`config.mk`:
```
export PLATFORM = ihp-sg13g2
export DESIGN_NAME = uart_loader
export DESIGN_NICKNAME = d
export VERILOG_FILES = /design/src/rtl/arch_defs_pkg.sv /design/src/rtl/loader_pkg.sv /design/src/rtl/uart_loader.sv
export SDC_FILE = /design/constraint.sdc
export NUM_CORES = 1
export LEC_CHECK = 0
export BUFFER_PORTS_ARGS = -buffer_cell sg13g2_buf_4
export CAP_MARGIN = 10
export CORE_ASPECT_RATIO = 0.75
export CORE_MARGIN = 20
export CORE_UTILIZATION = 45
export DETAILED_ROUTE_END_ITERATION = 16
export PLACE_DENSITY = 0.66
export SYNTH_ARGS = -nofsm -noshare
export SYNTH_HDL_FRONTEND = slang
export SYNTH_SLANG_ARGS = --single-unit
```
`constraint.sdc`:
```
create_clock -name clk -period 2.6 [get_ports clk]
set_input_delay 0.52 -clock clk [delete_from_list [all_inputs] [get_ports clk]]
set_output_delay 0.52 -clock clk [all_outputs]
set_load 0.02 [all_outputs]
```
`src/rtl/arch_defs_pkg.sv`:
```
// arch_defs_pkg: shared architecture constants and the UART peripheral register map.
package arch_defs_pkg;

    localparam int DATA_WIDTH = 8;

    typedef enum logic [1:0] {
        UART_REG_DATA   = 2'd0,
        UART_REG_STATUS = 2'd1,
        UART_REG_CTRL   = 2'd2,
        UART_REG_BAUD   = 2'd3
    } uart_reg_offset_e;

endpackage

```
`src/rtl/loader_pkg.sv`:
```
// loader_pkg: FSM states, frame phases and protocol bytes of the UART boot loader.
package loader_pkg;

    typedef enum logic [2:0] {
        ST_IDLE,
        ST_POLL_RX,
        ST_READ_RX,
        ST_WRITE_MEM,
        ST_POLL_TX,
        ST_SEND_RESP,
        ST_FINISH
    } loader_state_e;

    typedef enum logic [2:0] {
        PH_SYNC,
        PH_ADDR_HI,
        PH_ADDR_LO,
        PH_LEN,
        PH_DATA,
        PH_CSUM
    } loader_phase_e;

    localparam logic [7:0] SYNC_BYTE = 8'hA5;
    localparam logic [7:0] ACK_BYTE  = 8'h06;
    localparam logic [7:0] NAK_BYTE  = 8'h15;

endpackage

```
`src/rtl/uart_loader.sv`:
```
// uart_loader: polls a UART for a framed image, writes it to memory and answers ACK/NAK.
// Owns the peripheral bus while busy; bus_data_in is sampled in the same cycle as the read.
module uart_loader
    import loader_pkg::*;
#(
    parameter int DATA_WIDTH     = arch_defs_pkg::DATA_WIDTH,
    parameter int ADDR_WIDTH     = 16,
    parameter int TIMEOUT_CYCLES = 1_000_000
) (
    input  logic                            clk,
    input  logic                            reset_n,
    input  logic                            start,
    output arch_defs_pkg::uart_reg_offset_e bus_addr_offset,
    output logic                            bus_enable,
    output logic                            bus_read,
    output logic                            bus_write,
    output logic [DATA_WIDTH-1:0]           bus_data_out,
    input  logic [DATA_WIDTH-1:0]           bus_data_in,
    output logic [ADDR_WIDTH-1:0]           mem_addr,
    output logic [DATA_WIDTH-1:0]           mem_data,
    output logic                            mem_we,
    output logic                            busy,
    output logic                            done,
    output logic                            error
);

    localparam int TW = $clog2(TIMEOUT_CYCLES + 1);

    loader_state_e         state_q, state_d;
    loader_phase_e         phase_q, phase_d;
    logic [ADDR_WIDTH-1:0] addr_q, addr_d;
    logic [DATA_WIDTH:0]   len_q, len_d;
    logic [DATA_WIDTH-1:0] csum_q, csum_d;
    logic [DATA_WIDTH-1:0] data_q, data_d;
    logic [DATA_WIDTH-1:0] resp_q, resp_d;
    logic                  err_q, err_d;
    logic [TW-1:0]         tmo_q, tmo_d;

    logic rx_flag_err, rx_ok, rx_bad, timeout;

    // Line-error flags only matter once a frame is underway; while hunting for SYNC they are read through.
    assign rx_flag_err = bus_data_in[2] | bus_data_in[3];
    assign rx_ok       = bus_data_in[1] & ((phase_q == PH_SYNC) | ~rx_flag_err);
    assign rx_bad      = (phase_q != PH_SYNC) & rx_flag_err;
    assign timeout     = (phase_q != PH_SYNC) & (tmo_q >= TW'(TIMEOUT_CYCLES - 1));

    assign mem_addr = addr_q;
    assign mem_data = data_q;
    assign busy     = (state_q != ST_IDLE) & (state_q != ST_FINISH);
    assign done     = state_q == ST_FINISH;
    assign error    = err_q;

    always_comb begin
        state_d         = state_q;
        phase_d         = phase_q;
        addr_d          = addr_q;
        len_d           = len_q;
        csum_d          = csum_q;
        data_d          = data_q;
        resp_d          = resp_q;
        err_d           = err_q;
        tmo_d           = (state_q == ST_IDLE || phase_q == PH_SYNC) ? '0 : tmo_q + TW'(1);
        bus_addr_offset = arch_defs_pkg::UART_REG_DATA;
        bus_enable      = 1'b0;
        bus_read        = 1'b0;
        bus_write       = 1'b0;
        bus_data_out    = '0;
        mem_we          = 1'b0;
        case (state_q)
            ST_IDLE: begin
                if (start) begin
                    state_d = ST_POLL_RX;
                    phase_d = PH_SYNC;
                    err_d   = 1'b0;
                    addr_d  = '0;
                    len_d   = '0;
                    csum_d  = '0;
                end
            end
            ST_POLL_RX: begin
                bus_enable      = 1'b1;
                bus_read        = 1'b1;
                bus_addr_offset = arch_defs_pkg::UART_REG_STATUS;
                if (rx_ok) begin
                    state_d = ST_READ_RX;
                end else if (rx_bad || timeout) begin
                    state_d = ST_POLL_TX;
                    resp_d  = DATA_WIDTH'(NAK_BYTE);
                    err_d   = 1'b1;
                end
            end
            ST_READ_RX: begin
                bus_enable = 1'b1;
                bus_read   = 1'b1;
                tmo_d      = '0;
                state_d    = ST_POLL_RX;
                case (phase_q)
                    PH_SYNC:    phase_d = (bus_data_in == DATA_WIDTH'(SYNC_BYTE)) ? PH_ADDR_HI : PH_SYNC;
                    PH_ADDR_HI: begin
                        addr_d  = ADDR_WIDTH'(bus_data_in) << DATA_WIDTH;
                        phase_d = PH_ADDR_LO;
                    end
                    PH_ADDR_LO: begin
                        addr_d  = addr_q | ADDR_WIDTH'(bus_data_in);
                        phase_d = PH_LEN;
                    end
                    PH_LEN: begin
                        len_d   = (bus_data_in == '0) ? {1'b1, {DATA_WIDTH{1'b0}}} : {1'b0, bus_data_in};
                        csum_d  = '0;
                        phase_d = PH_DATA;
                    end
                    PH_DATA: begin
                        data_d  = bus_data_in;
                        state_d = ST_WRITE_MEM;
                    end
                    default: begin
                        resp_d  = (bus_data_in == csum_q) ? DATA_WIDTH'(ACK_BYTE) : DATA_WIDTH'(NAK_BYTE);
                        err_d   = err_q | (bus_data_in != csum_q);
                        state_d = ST_POLL_TX;
                    end
                endcase
            end
            ST_WRITE_MEM: begin
                mem_we  = 1'b1;
                addr_d  = addr_q + ADDR_WIDTH'(1);
                csum_d  = csum_q + data_q;
                len_d   = len_q - (DATA_WIDTH + 1)'(1);
                phase_d = (len_q == (DATA_WIDTH + 1)'(1)) ? PH_CSUM : PH_DATA;
                state_d = ST_POLL_RX;
            end
            ST_POLL_TX: begin
                bus_enable      = 1'b1;
                bus_read        = 1'b1;
                bus_addr_offset = arch_defs_pkg::UART_REG_STATUS;
                state_d         = bus_data_in[0] ? ST_SEND_RESP : ST_POLL_TX;
            end
            ST_SEND_RESP: begin
                bus_enable   = 1'b1;
                bus_write    = 1'b1;
                bus_data_out = resp_q;
                state_d      = ST_FINISH;
            end
            default: state_d = ST_IDLE;
        endcase
    end

    always_ff @(posedge clk or negedge reset_n) begin
        if (!reset_n) begin
            state_q <= ST_IDLE;
            phase_q <= PH_SYNC;
            addr_q  <= '0;
            len_q   <= '0;
            csum_q  <= '0;
            data_q  <= '0;
            resp_q  <= '0;
            err_q   <= 1'b0;
            tmo_q   <= '0;
        end else begin
            state_q <= state_d;
            phase_q <= phase_d;
            addr_q  <= addr_d;
            len_q   <= len_d;
            csum_q  <= csum_d;
            data_q  <= data_d;
            resp_q  <= resp_d;
            err_q   <= err_d;
            tmo_q   <= tmo_d;
        end
    end

endmodule

```
# == Word level (Yosys, flattened, before mapping) ==
# Index checks and enable logic that the tools add are counted.
# totals
word_cells,107
register_bits,76
out_inout_bits,41
mem_bits_rw,0
inputBits,11
latchBits,0
romBits,0
mem_count,0
# op_classes
n_eq_ne,23
bitwise_logic,9
n_addsub,4
mul,0
n_div,0
n_lt_le_gt_ge,1
muxes,39
n_reduce_logical,22
shifts,0
# ops
op,n
8-bit 2-to-1 mux,6
16-bit case mux with 3 select lines,1
20-bit 2-to-1 mux,2
16-bit case mux with 2 select lines,1
9-bit 2-to-1 mux,3
9-bit case mux with 3 select lines,1
8-bit case mux with 3 select lines,1
20-bit by 1-bit adder with 20-bit output (second input constant),1
20-bit greater-or-equal comparator (second input constant),1
3-bit case mux with 6 select lines,1
16-bit by 1-bit adder with 16-bit output (second input constant),1
16-bit 2-to-1 mux,1
16-bit by 8-bit OR with 16-bit output,1
8-bit case mux with 2 select lines,1
3-bit by 2-bit == test with 1-bit output (second input constant),4
3-bit == test (second input constant),4
1-bit 2-to-1 mux,12
3-bit 2-to-1 mux,4
3-bit case mux with 4 select lines,1
3-bit nonzero test,4
2-bit inequality test (second input constant),5
9-bit by 1-bit == test with 1-bit output (second input constant),1
3-bit inequality test (second input constant),3
3-bit case mux with 3 select lines,1
other kinds (25),37

# == Longest topological paths before layout ==
# Gate-level depths: netlist of the first run.
# logic_depth
ltp_word,6
depth_mapped,11
depth_no_buf,8

# == Least setup slack after synthesis of the first run ==
# OpenSTA, ideal clock, no wires.
# synth_timing
path_kind,register to output
startpoint,register state_q[0]
endpoint,output port bus_data_out[4]
path_stages_with_launch,8
required_ns,2.080
n_path_buf,2
slack_ns,1.078
arrival_time_ns,1.002
path_cell_list,dfrbpq_1 buf_4 inv_2 nor2_1 inv_1 nor2_1 and2_1 buf_1
# synth_via
elab_chain_cells,2
# synth_lines
element,line_no,rtl
"start, declared",uart_loader.sv:29,"loader_state_e state_q, state_d;"
"start signal, assigned",uart_loader.sv:159,state_q <= state_d;
3-bit == test,uart_loader.sv:69,case (state_q)
8-bit 2-to-1 mux,uart_loader.sv:69,
"end, declared",uart_loader.sv:17,"output logic [DATA_WIDTH-1:0] bus_data_out,"
# Every way passes these cells.

# == Worst setup path in the final report of the first run ==
# Ends and elaborated chain as after synthesis.

==> metrics.md, run 1 <==
| Metric | Value |
|---|---|
| Number of hold violations in the final report | `0` |
| CTS tree | `done` |
| Worst-path maximum fanout | `8` |
| Distinct cell type count of the synthesized netlist | `34` |
| CTS HTree Levels | `4` |
| Detailed-route DRC error count | `0` |
| Standard-cell row count | `29` |
| Die Ht | `154 um` |
| Number of global-route vias before repair | `3,883` |
| Full die area | `0.0294 sq mm` |
| Max-fanout violation count | `1` |
| Layout overhead on the synthesized area | `16.8%` |
| Post-synthesis sequential area ratio | `44.9%` |
| Fill count | `929` |
| Gate count after technology mapping | `521` |
| Reg-to-reg startpoint | `state_q[1]$_DFFE_PN0P_` |
| Overall Power | `4.64 mW` |
| Metal2 Wirelength | `7.48 mm` |
| Worst-margin pin slew | `0.404 ns` |
| Final Slew Violations | `0` |
| Worst setup slack after placement | `0.866 ns` |
| Clock transition at the register clock pins on the worst setup and hold paths after CTS | `0.03 ns` |
| Skew final | `0.00568 ns` |
| Number of instances on the worst hold path | `2` |
| Worst Reg-to-Reg Cells | `7` |
| Syn avg cell area | `14.9 sq um` |
| DR WL/cell | `26.1 um` |
| Area post-placement | `0.00825 sq mm` |
| Detailed router's first-iteration violation count | `143` |
| Most instantiated flip-flop cell in the synthesis netlist | `dfrbpq_1` |
| Reg-to-Reg End | `mem_addr[9]$_DFFE_PN0P_` |
| Maximum count of clock buffers along a single path | `2` |
| TritonRoute pass-1 iters | `4` |
| Synthesized area | `0.00775 sq mm` |
| Antenna diode count | `0` |
| CP Data Required Time | `2.08 ns` |
| Total power divided by cell area | `513 mW/mm^2` |
| Violated checks | `fanout limit` |
| Critical Path Sink Type | `output pin` |
| Post-CTS Setup Bufs | `0` |
| Number of warnings issued by yosys | `1` |
| Type of the tightest min-delay check | `reg -> reg` |
| Global placement routability congestion | `0.509` |
| Peak ir drop on the vdd network | `0.0323 V` |
| Result of the run | `complete, but fails checks` |
| Register bit count reported by yosys | `71` |
| Top routing layer in use | `Metal4` |
| Share of Yosys cell area claimed by the top area cell type | `44.9%` |
| Number of antenna violations at the first check in global routing | `0` |
| Largest net degree at the start of global routing | `17` |
| Top post-synthesis cells by area | `dfrbpq_1 45%, o21ai_1 7.0%, nor2_1 5.5%, xnor2_1 5.1%, nand2_1 5.0%` |
| DP HPWL | `11.3 mm` |
| Finished Core Util | `54.6%` |
| Critical path startpoint category | `flip-flop` |
| Root cell of the clock tree | `buf_8` |
| Reg2reg setup slack | `0.89 ns` |
| All-Layer GR Usage | `7.34%` |
| Metal4 wirelength from detailed routing | `473 um` |
| Share of final-layout standard cells stronger than drive strength 1 | `11.9%` |
| Cell with the most instances after synthesis | `dfrbpq_1` |
| Number of sinks driven by the clock tree | `71` |
| Crit path arrival time | `1.28 ns` |
| Core Region | `0.0166 sq mm` |
| Top cells by instance count after synthesis | `71 x dfrbpq_1, 60 x o21ai_1, 59 x nor2_1, 53 x nand2_1, 34 x buf_1` |
| TritonCTS Buffers | `17` |
| Resized Gates After CTS | `0` |
| Final Worst Setup Slack | `0.795 ns` |
| Fmax | `554 MHz` |
| Number of hold-repair buffers added at the cts stage | `0` |
| Worst-skew pair later-pin latency | `0.29 ns` |
| Die span in x | `192 um` |
| Summed negative setup slack over all endpoints | `0 ns` |
| Remaining number of nets flagged by the antenna check after routing | `0` |
| Source of the worst hold timing path | `error$_DFFE_PN0P_` |
| Port bufs | `46` |
| Slew Limit Headroom | `83.9%` |
| Number of nets in the finished design | `585` |
| # Taps | `0` |
| Category of the critical setup timing path | `reg -> out` |
| Setup repair after global routing missed its margin | `no` |
| Average vias per placed instance | `6.45` |
| Total congestion overflow | `0` |
| Post-layout minimum cycle time | `1.80 ns` |
| Lkg Pwr | `527 nW` |
| Global-route wire length before repair | `25.1 mm` |
| Area of all placed cells without fillers | `0.00905 sq mm` |
| Number of top-level pins | `52` |
| Setup Viol. Count Final | `0` |
| Number of max-capacitance violations reported | `0` |
| Routed via count | `3,746` |
| Post-route clock period utilization | `69.4%` |
| Worst hold endpoint | `error$_DFFE_PN0P_` |
| Final Routed Wirelength | `15.1 mm` |
| Cell accounting for the most synthesized area | `dfrbpq_1` |
| Initial Utilization | `46.8%` |
| Metal3 routed wirelength | `7.18 mm` |
-- registers in the layout, summed over array words and instances, names as in the netlist --
register	cells
mem_data	8
resp_q	3
csum_q	8
len_q	9
state_q	3
mem_addr	16
error	1
phase_q	3
tmo_q	20
-- cell families after synthesis --
family	after synthesis	synth area share, %
compound gates	115	14.4
xor+xnor	36	6.74
buf+inv	76	7.54
flops	71	44.9
mux	12	2.81
other cells	1	0.0936
simple gates	210	23.5
-- metrics by stage --
step	instances	hold WS (ns)
6_report	581	0.297
5_1_grt	581	0.321
4_1_cts	581	0.304
3_5_place_dp	555	0.294
3_3_place_gp	555	0.290
2_1_floorplan	525	0.280
-- how the worst max path moves through the flow --
stage | startpoint | to | cells after the start
floorplan | state_q[0]$_DFFE_PN0P_ | bus_data_out[4] | 7
global placement | start | mem_addr[10]$_DFFE_PN0P_ | 8
detailed placement | start | mem_addr[13]$_DFFE_PN0P_ | 8
CTS | state_q[0]$_DFFE_PN0P_ | bus_data_out[4] | 6
global route | state_q[0]$_DFFE_PN0P_ | bus_data_out[4] | 6
finish | state_q[0]$_DFFE_PN0P_ | bus_data_out[4] | 6
-- critical path, stage by stage, from the launching register on --
cell      delay, ns
dfrbpq_1       0.28
inv_2          0.11
nor2_1         0.12
inv_1          0.09
nor2_1         0.14
and2_1         0.14
buf_4          0.11
-- routing by layer --
layer / vias up / GRT usage, %
Metal5: - / 0
Metal1: 1936 / -
Metal2: 1730 / 17.2
Metal4: 0 / 0
Metal3: 80 / 12.6
-- placed cells by master (no fill, tap or decap) --
| master | n |
|---|---|
| and4_1 | 3 |
| inv_2 | 1 |
| nor3_2 | 1 |
| nor3_1 | 21 |
| a21o_1 | 4 |
| or2_1 | 4 |
| dfrbpq_1 | 71 |
| and3_1 | 4 |
| and2_1 | 8 |
| xnor2_1 | 27 |
| a221oi_1 | 3 |
| a21oi_2 | 1 |
| buf_16 | 16 |
| nand2b_1 | 5 |
| buf_2 | 1 |
| xor2_1 | 9 |
| buf_8 | 1 |
| a22oi_1 | 21 |
| or3_1 | 7 |
| mux2_1 | 12 |
| nand3b_1 | 3 |
| a21oi_1 | 26 |
| o21ai_1 | 60 |
| nand4_1 | 6 |
| nor2_1 | 59 |
| nand2_1 | 53 |
| nor2b_1 | 6 |
| nand3_1 | 16 |
| nor4_2 | 1 |
| inv_1 | 35 |
| tielo | 5 |
| buf_1 | 32 |
| buf_4 | 46 |
| nor4_1 | 12 |
| nor2_2 | 1 |
-- area by class of cell --
type                       instances  area (sq um)  area share, %
timing repair buffer              79           909           10.0
sequential                        71          3480           38.4
inverter                          27           149           1.64
multi-input combinational        373          3680           40.7
clock buffer                      17           749           8.28
clock inverter                     9          49.0          0.541
tie                                5          36.3          0.401
-- power by group --
group	switching [mW]	internal [mW]	total, mW
combinational	0.712	0.538	1.25
sequential	0.233	1.84	2.08
clock	0.385	0.930	1.32
total	1.33	3.31	4.64
(Power assumes the default switching activity.)
==> inputs of run 2 (changes only) <==
- clock period: 2.6 -> 1.7 ns (I/O delays scaled with it)
==> run 2 against run 1 <==
Compared with the run above: the run still ends with fanout limit unresolved; register-to-register slack got worse by 0.75 ns; sequential power rose by 52%; critical endpoint is now len_q[1]$_DFFE_PN0P_; utilization rose by 0.60 points; first-iteration DRC count rose by 56%; critical path depth rose by 2; setup slack got worse by 0.66 ns.
==> metrics.md, run 2 (synthesis gave the netlist of run 1 again) <==
| Metric | Value |
|---|---|
| Number of top-level pins | `52 (unchanged)` |
| Max-fanout violation count | `1 (unchanged)` |
| Peak ir drop on the vdd network | `0.0175 V (-46%)` |
| Result of the run | `complete, but fails checks` |
| Largest net degree at the start of global routing | `17 (unchanged)` |
| Register bank with the most flops | `tmo_q` |
| Maximum count of clock buffers along a single path | `2 (unchanged)` |
| Summed negative setup slack over all endpoints | `0 ns (unchanged)` |
| DR WL/cell | `26.1 um (+0.21%)` |
| CTS tree | `done` |
| Full die area | `0.0294 sq mm (unchanged)` |
| Slew Limit Headroom | `82.8% (-1.1 points)` |
| Fmax | `641 MHz` |
| Die span in x | `192 um (unchanged)` |
| Commonest cells after routing, fill and taps aside | `71 x dfrbpq_1, 60 x o21ai_1, 59 x nor2_1, 53 x nand2_1, 46 x buf_4` |
| Lkg Pwr | `523 nW (-0.74%)` |
| Post-layout minimum cycle time | `1.56 ns` |
| Post-CTS Setup Bufs | `0 (unchanged)` |
| Worst path cell trace | `buf_1 -> inv_1 -> a21oi_2 -> nor2b_1 -> buf_1 -> nand2_1 -> a22oi_1 -> o21ai_1` |
| Category of the critical setup timing path | `reg -> reg` |
| Internal power consumption | `5.08 mW (+54%)` |
| Core Region | `0.0166 sq mm (unchanged)` |
| TritonCTS Buffers | `17 (unchanged)` |
| Number of global-route vias before repair | `3,801 (-2.1%)` |
| Reg power frac | `44.4% (-0.3 points)` |
| Worst path most repeated cell | `buf_1` |
| Number of sinks driven by the clock tree | `71 (unchanged)` |
| Fraction of power consumed by combinational cells | `27.5% (+0.6 points)` |
| Total power divided by cell area | `780 mW/mm^2 (+52%)` |
| Post-route clock period utilization | `91.8%` |
| CP max stage cell | `nor2b_1` |
| Worst-skew pair later-pin latency | `0.30 ns (about the same)` |
| Skew final | `0.0156 ns (+0.00995 ns)` |
| Total congestion overflow | `0 (unchanged)` |
| Violated checks | `fanout limit` |
| Die Ht | `154 um (unchanged)` |
| Initial Utilization | `46.8% (unchanged)` |
| Critical Path Sink Type | `flip-flop` |
| Switching part of the total power | `28.8% (+0.098 points)` |
| Crit path arrival time | `1.72 ns (+0.44 ns)` |
| Standard-cell row count | `29 (unchanged)` |
| TritonRoute pass-1 iters | `4 (unchanged)` |
| Remaining number of nets flagged by the antenna check after routing | `0 (unchanged)` |
| Type of the tightest min-delay check | `in -> reg` |
| Global placement routability congestion | `0.508 (-0.18%)` |
| Overall Power | `7.14 mW (+54%)` |
| Number of hold violations in the final report | `0 (unchanged)` |
| CP Data Required Time | `1.86 ns (-0.22 ns)` |
| Slowest Stage Delay on Critical Path | `0.32 ns (+0.04 ns)` |
| Worst-path maximum fanout | `7 (-1)` |
| Switching power summed over all nets | `2.05 mW (+54%)` |
| Worst-margin pin slew | `0.430 ns (+0.0265 ns)` |
| Fill count | `914 (-1.6%)` |
| Global-route wire length before repair | `24.8 mm (-0.98%)` |
| CTS HTree Levels | `4 (unchanged)` |
| Clock share of power | `28.2% (about the same)` |
| Number of max-capacitance violations reported | `0 (unchanged)` |
| Root cell of the clock tree | `buf_8` |
| Critical path startpoint category | `flip-flop` |
| Share of final-layout standard cells stronger than drive strength 1 | `12.1% (+0.25 points)` |
| Number of nets in the finished design | `598 (+2.2%)` |
| Detailed-route DRC error count | `0 (unchanged)` |
| Port bufs | `46 (unchanged)` |
| All-Layer GR Usage | `7.27% (-0.073 points)` |
| Number of antenna violations at the first check in global routing | `0 (unchanged)` |
| Setup repair after global routing missed its margin | `no` |
| Antenna diode count | `0 (unchanged)` |
| Setup Viol. Count Final | `0 (unchanged)` |
| DP HPWL | `11.6 mm (+2.7%)` |
| Routed via count | `3,761 (+0.40%)` |
| Layout overhead on the synthesized area | `18.1%` |
| Final Slew Violations | `0 (unchanged)` |
| # Taps | `0 (unchanged)` |
| Detailed router's first-iteration violation count | `223 (+56%)` |
| Final Routed Wirelength | `15.5 mm (+2.5%)` |
| Clock transition at the register clock pins on the worst setup and hold paths after CTS | `0.03 ns (about the same)` |
| Flip-flop count of the largest register after layout | `20 (unchanged)` |
| Average vias per placed instance | `6.33 (-1.8%)` |
| Commonest non-fill, non-tap cell in the layout | `dfrbpq_1` |
==> run 2: repair_timing <==
item | CTS | global route
resized for setup | 0 | 1
hold buffers | 0 | 0
endpoints found under the setup margin | 0 | 1
==> run 2: critical path, delay by kind of cell, from the launching register on <==
family                 cells  cell delay, ns
AO/OA/AOI/OAI              3            0.29
flip-flops                 1            0.23
buffers and inverters      3            0.52
AND/OR/NAND/NOR            2            0.40
==> run 2: final timing paths <==
check / startpoint / to / slack, ns / cells after the start
setup / recovery: state_q[1]$_DFFE_PN0P_ / len_q[1]$_DFFE_PN0P_ / 0.14 / 8
hold / removal: bus_data_in[4] / mem_data[4]$_DFFE_PN0P_ / 0.28 / 2
setup reg to reg: state_q[1]$_DFFE_PN0P_ / len_q[1]$_DFFE_PN0P_ / 0.14 / 8
hold reg to reg: resp_q[1]$_DFFE_PN0P_ / resp_q[1]$_DFFE_PN0P_ / 0.30 / 2
max in group asynchronous: reset_n / mem_data[0]$_DFFE_PN0P_ / 0.95 / 3
min in group asynchronous: reset_n / csum_q[2]$_DFFE_PN0P_ / 0.40 / 2
==> run 2: routing by layer <==
layer   wire (um)  up-vias  GRT usage (%)
Metal2       7580     1716           16.8
Metal1          -     1952              -
Metal3       7420       91           12.6
Metal5         27        -              0
Metal4        478        2         0.0457
==> run 2: area by class of cell <==
cell class,count,area [sq um],area share (%)
Multi-Input combinational cell,373,3680,40.2
Tie cell,5,36.3,0.397
Inverter,27,151,1.65
Sequential cell,71,3480,38.0
Timing Repair Buffer,92,1010,11.0
Clock buffer,17,749,8.19
Clock inverter,9,49.0,0.535
==> run 2: stage by stage <==
step / utilization (%) / instances / cell area (sq um) / hold WS [ns] / worst slack, ns
3_5_place_dp: 50.4 / 568 / 8350 / 0.292 / 0.202
5_1_grt: 55.2 / 594 / 9150 / 0.256 / 0.0255
2_1_floorplan: - / 525 / 7780 / 0.280 / 0.307
3_3_place_gp: 50.4 / 568 / 8350 / 0.291 / 0.213
6_report: 55.2 / 594 / 9150 / 0.281 / 0.140
4_1_cts: 55.2 / 594 / 9150 / 0.258 / 0.0591
==> run 2: power by group through the flow <==
| stage | logic (mW) | registers [mW] | clock network [mW] |
|---|---|---|---|
| 6_report | 1.96 | 3.17 | 2.01 |
| 3_3_place_gp | 1.92 | 3.17 | 0 |
| 4_1_cts | 1.97 | 3.16 | 2.04 |
| 3_5_place_dp | 1.96 | 3.18 | 0 |
| 2_1_floorplan | 1.31 | 3.11 | 0 |
| 5_1_grt | 2.15 | 3.21 | 2.12 |
==> inputs of run 3 (changes only) <==
- SETUP_SLACK_MARGIN: default -> 0.2
==> run 3 against run 2 <==
Compared with the run above: the flow still finishes with violations (fanout limit); clock-buffer cell count is the same; clock power about the same; critical path depth did not move; clock skew rose by 0.0015 ns; via count grew 2.6%; sequential power hardly changed; final area rose by 1.9%; die area did not move; flip-flop and latch count is the same; combinational power increased by 4%; routed wire length increased by 1.8%; critical endpoint is now tmo_q[19]$_DFF_PN0_; largest power group unchanged.
==> metrics.md, run 3 (synthesis gave the netlist of run 1 again) <==
| Metric | Value |
|---|---|
| Core Region | `0.0166 sq mm (unchanged)` |
| Commonest cells after routing, fill and taps aside | `69 x dfrbpq_1, 60 x o21ai_1, 56 x nor2_1, 52 x nand2_1, 48 x buf_4` |
| Worst path cell trace | `and4_2 -> nand4_1 -> nor4_2 -> nand3_1 -> buf_4 -> nor3_2 -> xnor2_1 -> nor2_1` |
| Result of the run | `complete, but fails checks` |
| Share of final-layout standard cells stronger than drive strength 1 | `15.5% (+3.4 points)` |
| Layout overhead on the synthesized area | `20.3%` |
| # Taps | `0 (unchanged)` |
| Post-route clock period utilization | `83.0% (-8.8 points)` |
| Register bank with the most flops | `tmo_q` |
| Worst-margin pin slew | `0.381 ns (-0.0489 ns)` |
| Number of top-level pins | `52 (unchanged)` |
| Fmax | `709 MHz (+11%)` |
| Average vias per placed instance | `6.37 (+0.60%)` |
| Metal4 wirelength from detailed routing | `464 um (-2.9%)` |
| CP max stage cell | `and4_2` |
| Antenna diode count | `0 (unchanged)` |
| Critical path startpoint category | `flip-flop` |
| Lkg Pwr | `516 nW (-1.4%)` |
| Routed via count | `3,860 (+2.6%)` |
| DP HPWL | `11.6 mm (unchanged)` |
| Global-route wire length before repair | `24.9 mm (+0.23%)` |
| Total power divided by cell area | `774 mW/mm^2 (-0.77%)` |
| Worst-path maximum fanout | `4 (-3)` |
| Peak ir drop on the vdd network | `0.0246 V (+41%)` |
| Die Ht | `154 um (unchanged)` |
| Slowest Stage Delay on Critical Path | `0.22 ns (-0.10 ns)` |
| Critical Path Sink Type | `flip-flop` |
| Final Slew Violations | `0 (unchanged)` |
| Initial Utilization | `46.8% (unchanged)` |
| Slew Limit Headroom | `84.8% (+1.9 points)` |
| Skew final | `0.0171 ns (+0.00151 ns)` |
| TritonRoute pass-1 iters | `4 (unchanged)` |
| Number of nets in the finished design | `610 (+2.0%)` |
| Number of antenna violations at the first check in global routing | `0 (unchanged)` |
| Total congestion overflow | `0 (unchanged)` |
| Flip-flop count of the largest register after layout | `20 (unchanged)` |
| Number of instances on the worst hold path | `2 (unchanged)` |
| Category of the critical setup timing path | `reg -> reg` |
| Full die area | `0.0294 sq mm (unchanged)` |
| Worst Reg-to-Reg Cells | `8 (unchanged)` |
| Port bufs | `46 (unchanged)` |
| Fill count | `904 (-1.1%)` |
| Final Routed Wirelength | `15.8 mm (+1.8%)` |
| All-Layer GR Usage | `7.28% (+0.013 points)` |
| Number of max-capacitance violations reported | `0 (unchanged)` |
| Final Worst Setup Slack | `0.289 ns (+0.149 ns)` |
| Commonest non-fill, non-tap cell in the layout | `dfrbpq_1` |
| Worst setup slack after placement | `0.202 ns (unchanged)` |
| Setup repair after global routing missed its margin | `yes` |
| Remaining number of nets flagged by the antenna check after routing | `0 (unchanged)` |
| Root cell of the clock tree | `buf_8` |
| Worst-skew pair later-pin latency | `0.30 ns (about the same)` |
| Global placement routability congestion | `0.508 (unchanged)` |
| Die span in x | `192 um (unchanged)` |
| Standard-cell row count | `29 (unchanged)` |
| Crit path arrival time | `1.59 ns (-0.13 ns)` |
| Metal2 Wirelength | `7.80 mm (+2.8%)` |
| Number of global-route vias before repair | `3,812 (+0.29%)` |
| Summed negative setup slack over all endpoints | `0 ns (unchanged)` |
| Maximum count of clock buffers along a single path | `2 (unchanged)` |
| Violated checks | `fanout limit` |
| CTS tree | `done` |
| Top routing layer in use | `Metal5` |
| Overall Power | `7.21 mW (+1.1%)` |
| Post-layout minimum cycle time | `1.41 ns (-0.149 ns)` |
| Detailed-route DRC error count | `0 (unchanged)` |
| Max-fanout violation count | `1 (unchanged)` |
| Type of the tightest min-delay check | `in -> reg` |
| Combined area of the multi-input logic cells | `0.00373 sq mm (+1.3%)` |
| Area used by sequential logic in the layout | `0.00348 sq mm (+0.10%)` |
| Largest net degree at the start of global routing | `17 (unchanged)` |
| TritonCTS Buffers | `17 (unchanged)` |
| CP Data Required Time | `1.88 ns (+0.02 ns)` |
| Detailed router's first-iteration violation count | `239 (+7.2%)` |
| Metal3 routed wirelength | `7.51 mm (+1.2%)` |
| Setup Viol. Count Final | `0 (unchanged)` |
| Number of hold violations in the final report | `0 (unchanged)` |
| Finished Core Util | `56.2% (+1.0 points)` |
| DR WL/cell | `26.0 um (-0.25%)` |
| Clock transition at the register clock pins on the worst setup and hold paths after CTS | `0.03 ns (about the same)` |
| Number of sinks driven by the clock tree | `71 (unchanged)` |
| CTS HTree Levels | `4 (unchanged)` |
run 3: cell count changes in the layout (fill, tap and decap cells not counted), moves of 3 or more:
cell / change
buf_2: +6
buf_1: +4
nor2_1: -3
nor2_2: +3
run 3: final cells by class:
cell class / count / area share [%]
timing repair buffer: 104 / 12.0
clock buffer: 17 / 8.04
sequential: 71 / 37.3
multi-input combinational: 373 / 40.0
clock inverter: 9 / 0.525
inverter: 27 / 1.67
tie: 5 / 0.389
run 3: metrics by stage:
| stage | cells | hold WS [ns] | area [sq um] |
|---|---|---|---|
| global placement | 568 | 0.291 | 8350 |
| global route | 606 | 0.256 | 9320 |
| CTS | 595 | 0.258 | 9180 |
| floorplan | 525 | 0.280 | 7780 |
| detailed placement | 568 | 0.292 | 8350 |
| finish | 606 | 0.278 | 9320 |
run 3: path summary, 6_finish.rpt:
path	to	from	slack [ns]
hold reg to reg	tmo_q[0]$_DFF_PN0_	tmo_q[0]$_DFF_PN0_	0.28
min in group asynchronous	csum_q[2]$_DFFE_PN0P_	reset_n	0.40
hold / removal	mem_data[4]$_DFFE_PN0P_	bus_data_in[4]	0.28
max in group asynchronous	mem_data[0]$_DFFE_PN0P_	reset_n	0.96
setup reg to reg	tmo_q[19]$_DFF_PN0_	tmo_q[2]$_DFF_PN0_	0.29
setup / recovery	tmo_q[19]$_DFF_PN0_	tmo_q[2]$_DFF_PN0_	0.29
run 3: report_power, final:
| group | internal, mW | switching, mW | total (mW) |
|---|---|---|---|
| clock | 1.42 | 0.587 | 2.01 |
| sequential | 2.82 | 0.339 | 3.16 |
| combinational | 0.892 | 1.15 | 2.04 |
run 3: layer usage:
metal / vias up / track usage, %
Metal5: - / 0
Metal4: 2 / 0.0457
Metal3: 112 / 12.6
Metal2: 1770 / 16.9
Metal1: 1976 / -
run 3: timing repair:
item,CTS,global route
pin swaps,1,5
resized for setup,4,17
setup buffers,1,11
hold buffers,0,0
cloned,0,0
setup endpoints to repair,7,34
run 3: worst max-delay path, delay by kind of cell, from the launching register on:
kind	cells	cell delay, ns
simple gates	6	0.86
flops	1	0.20
xor+xnor	1	0.11
buf+inv	1	0.11
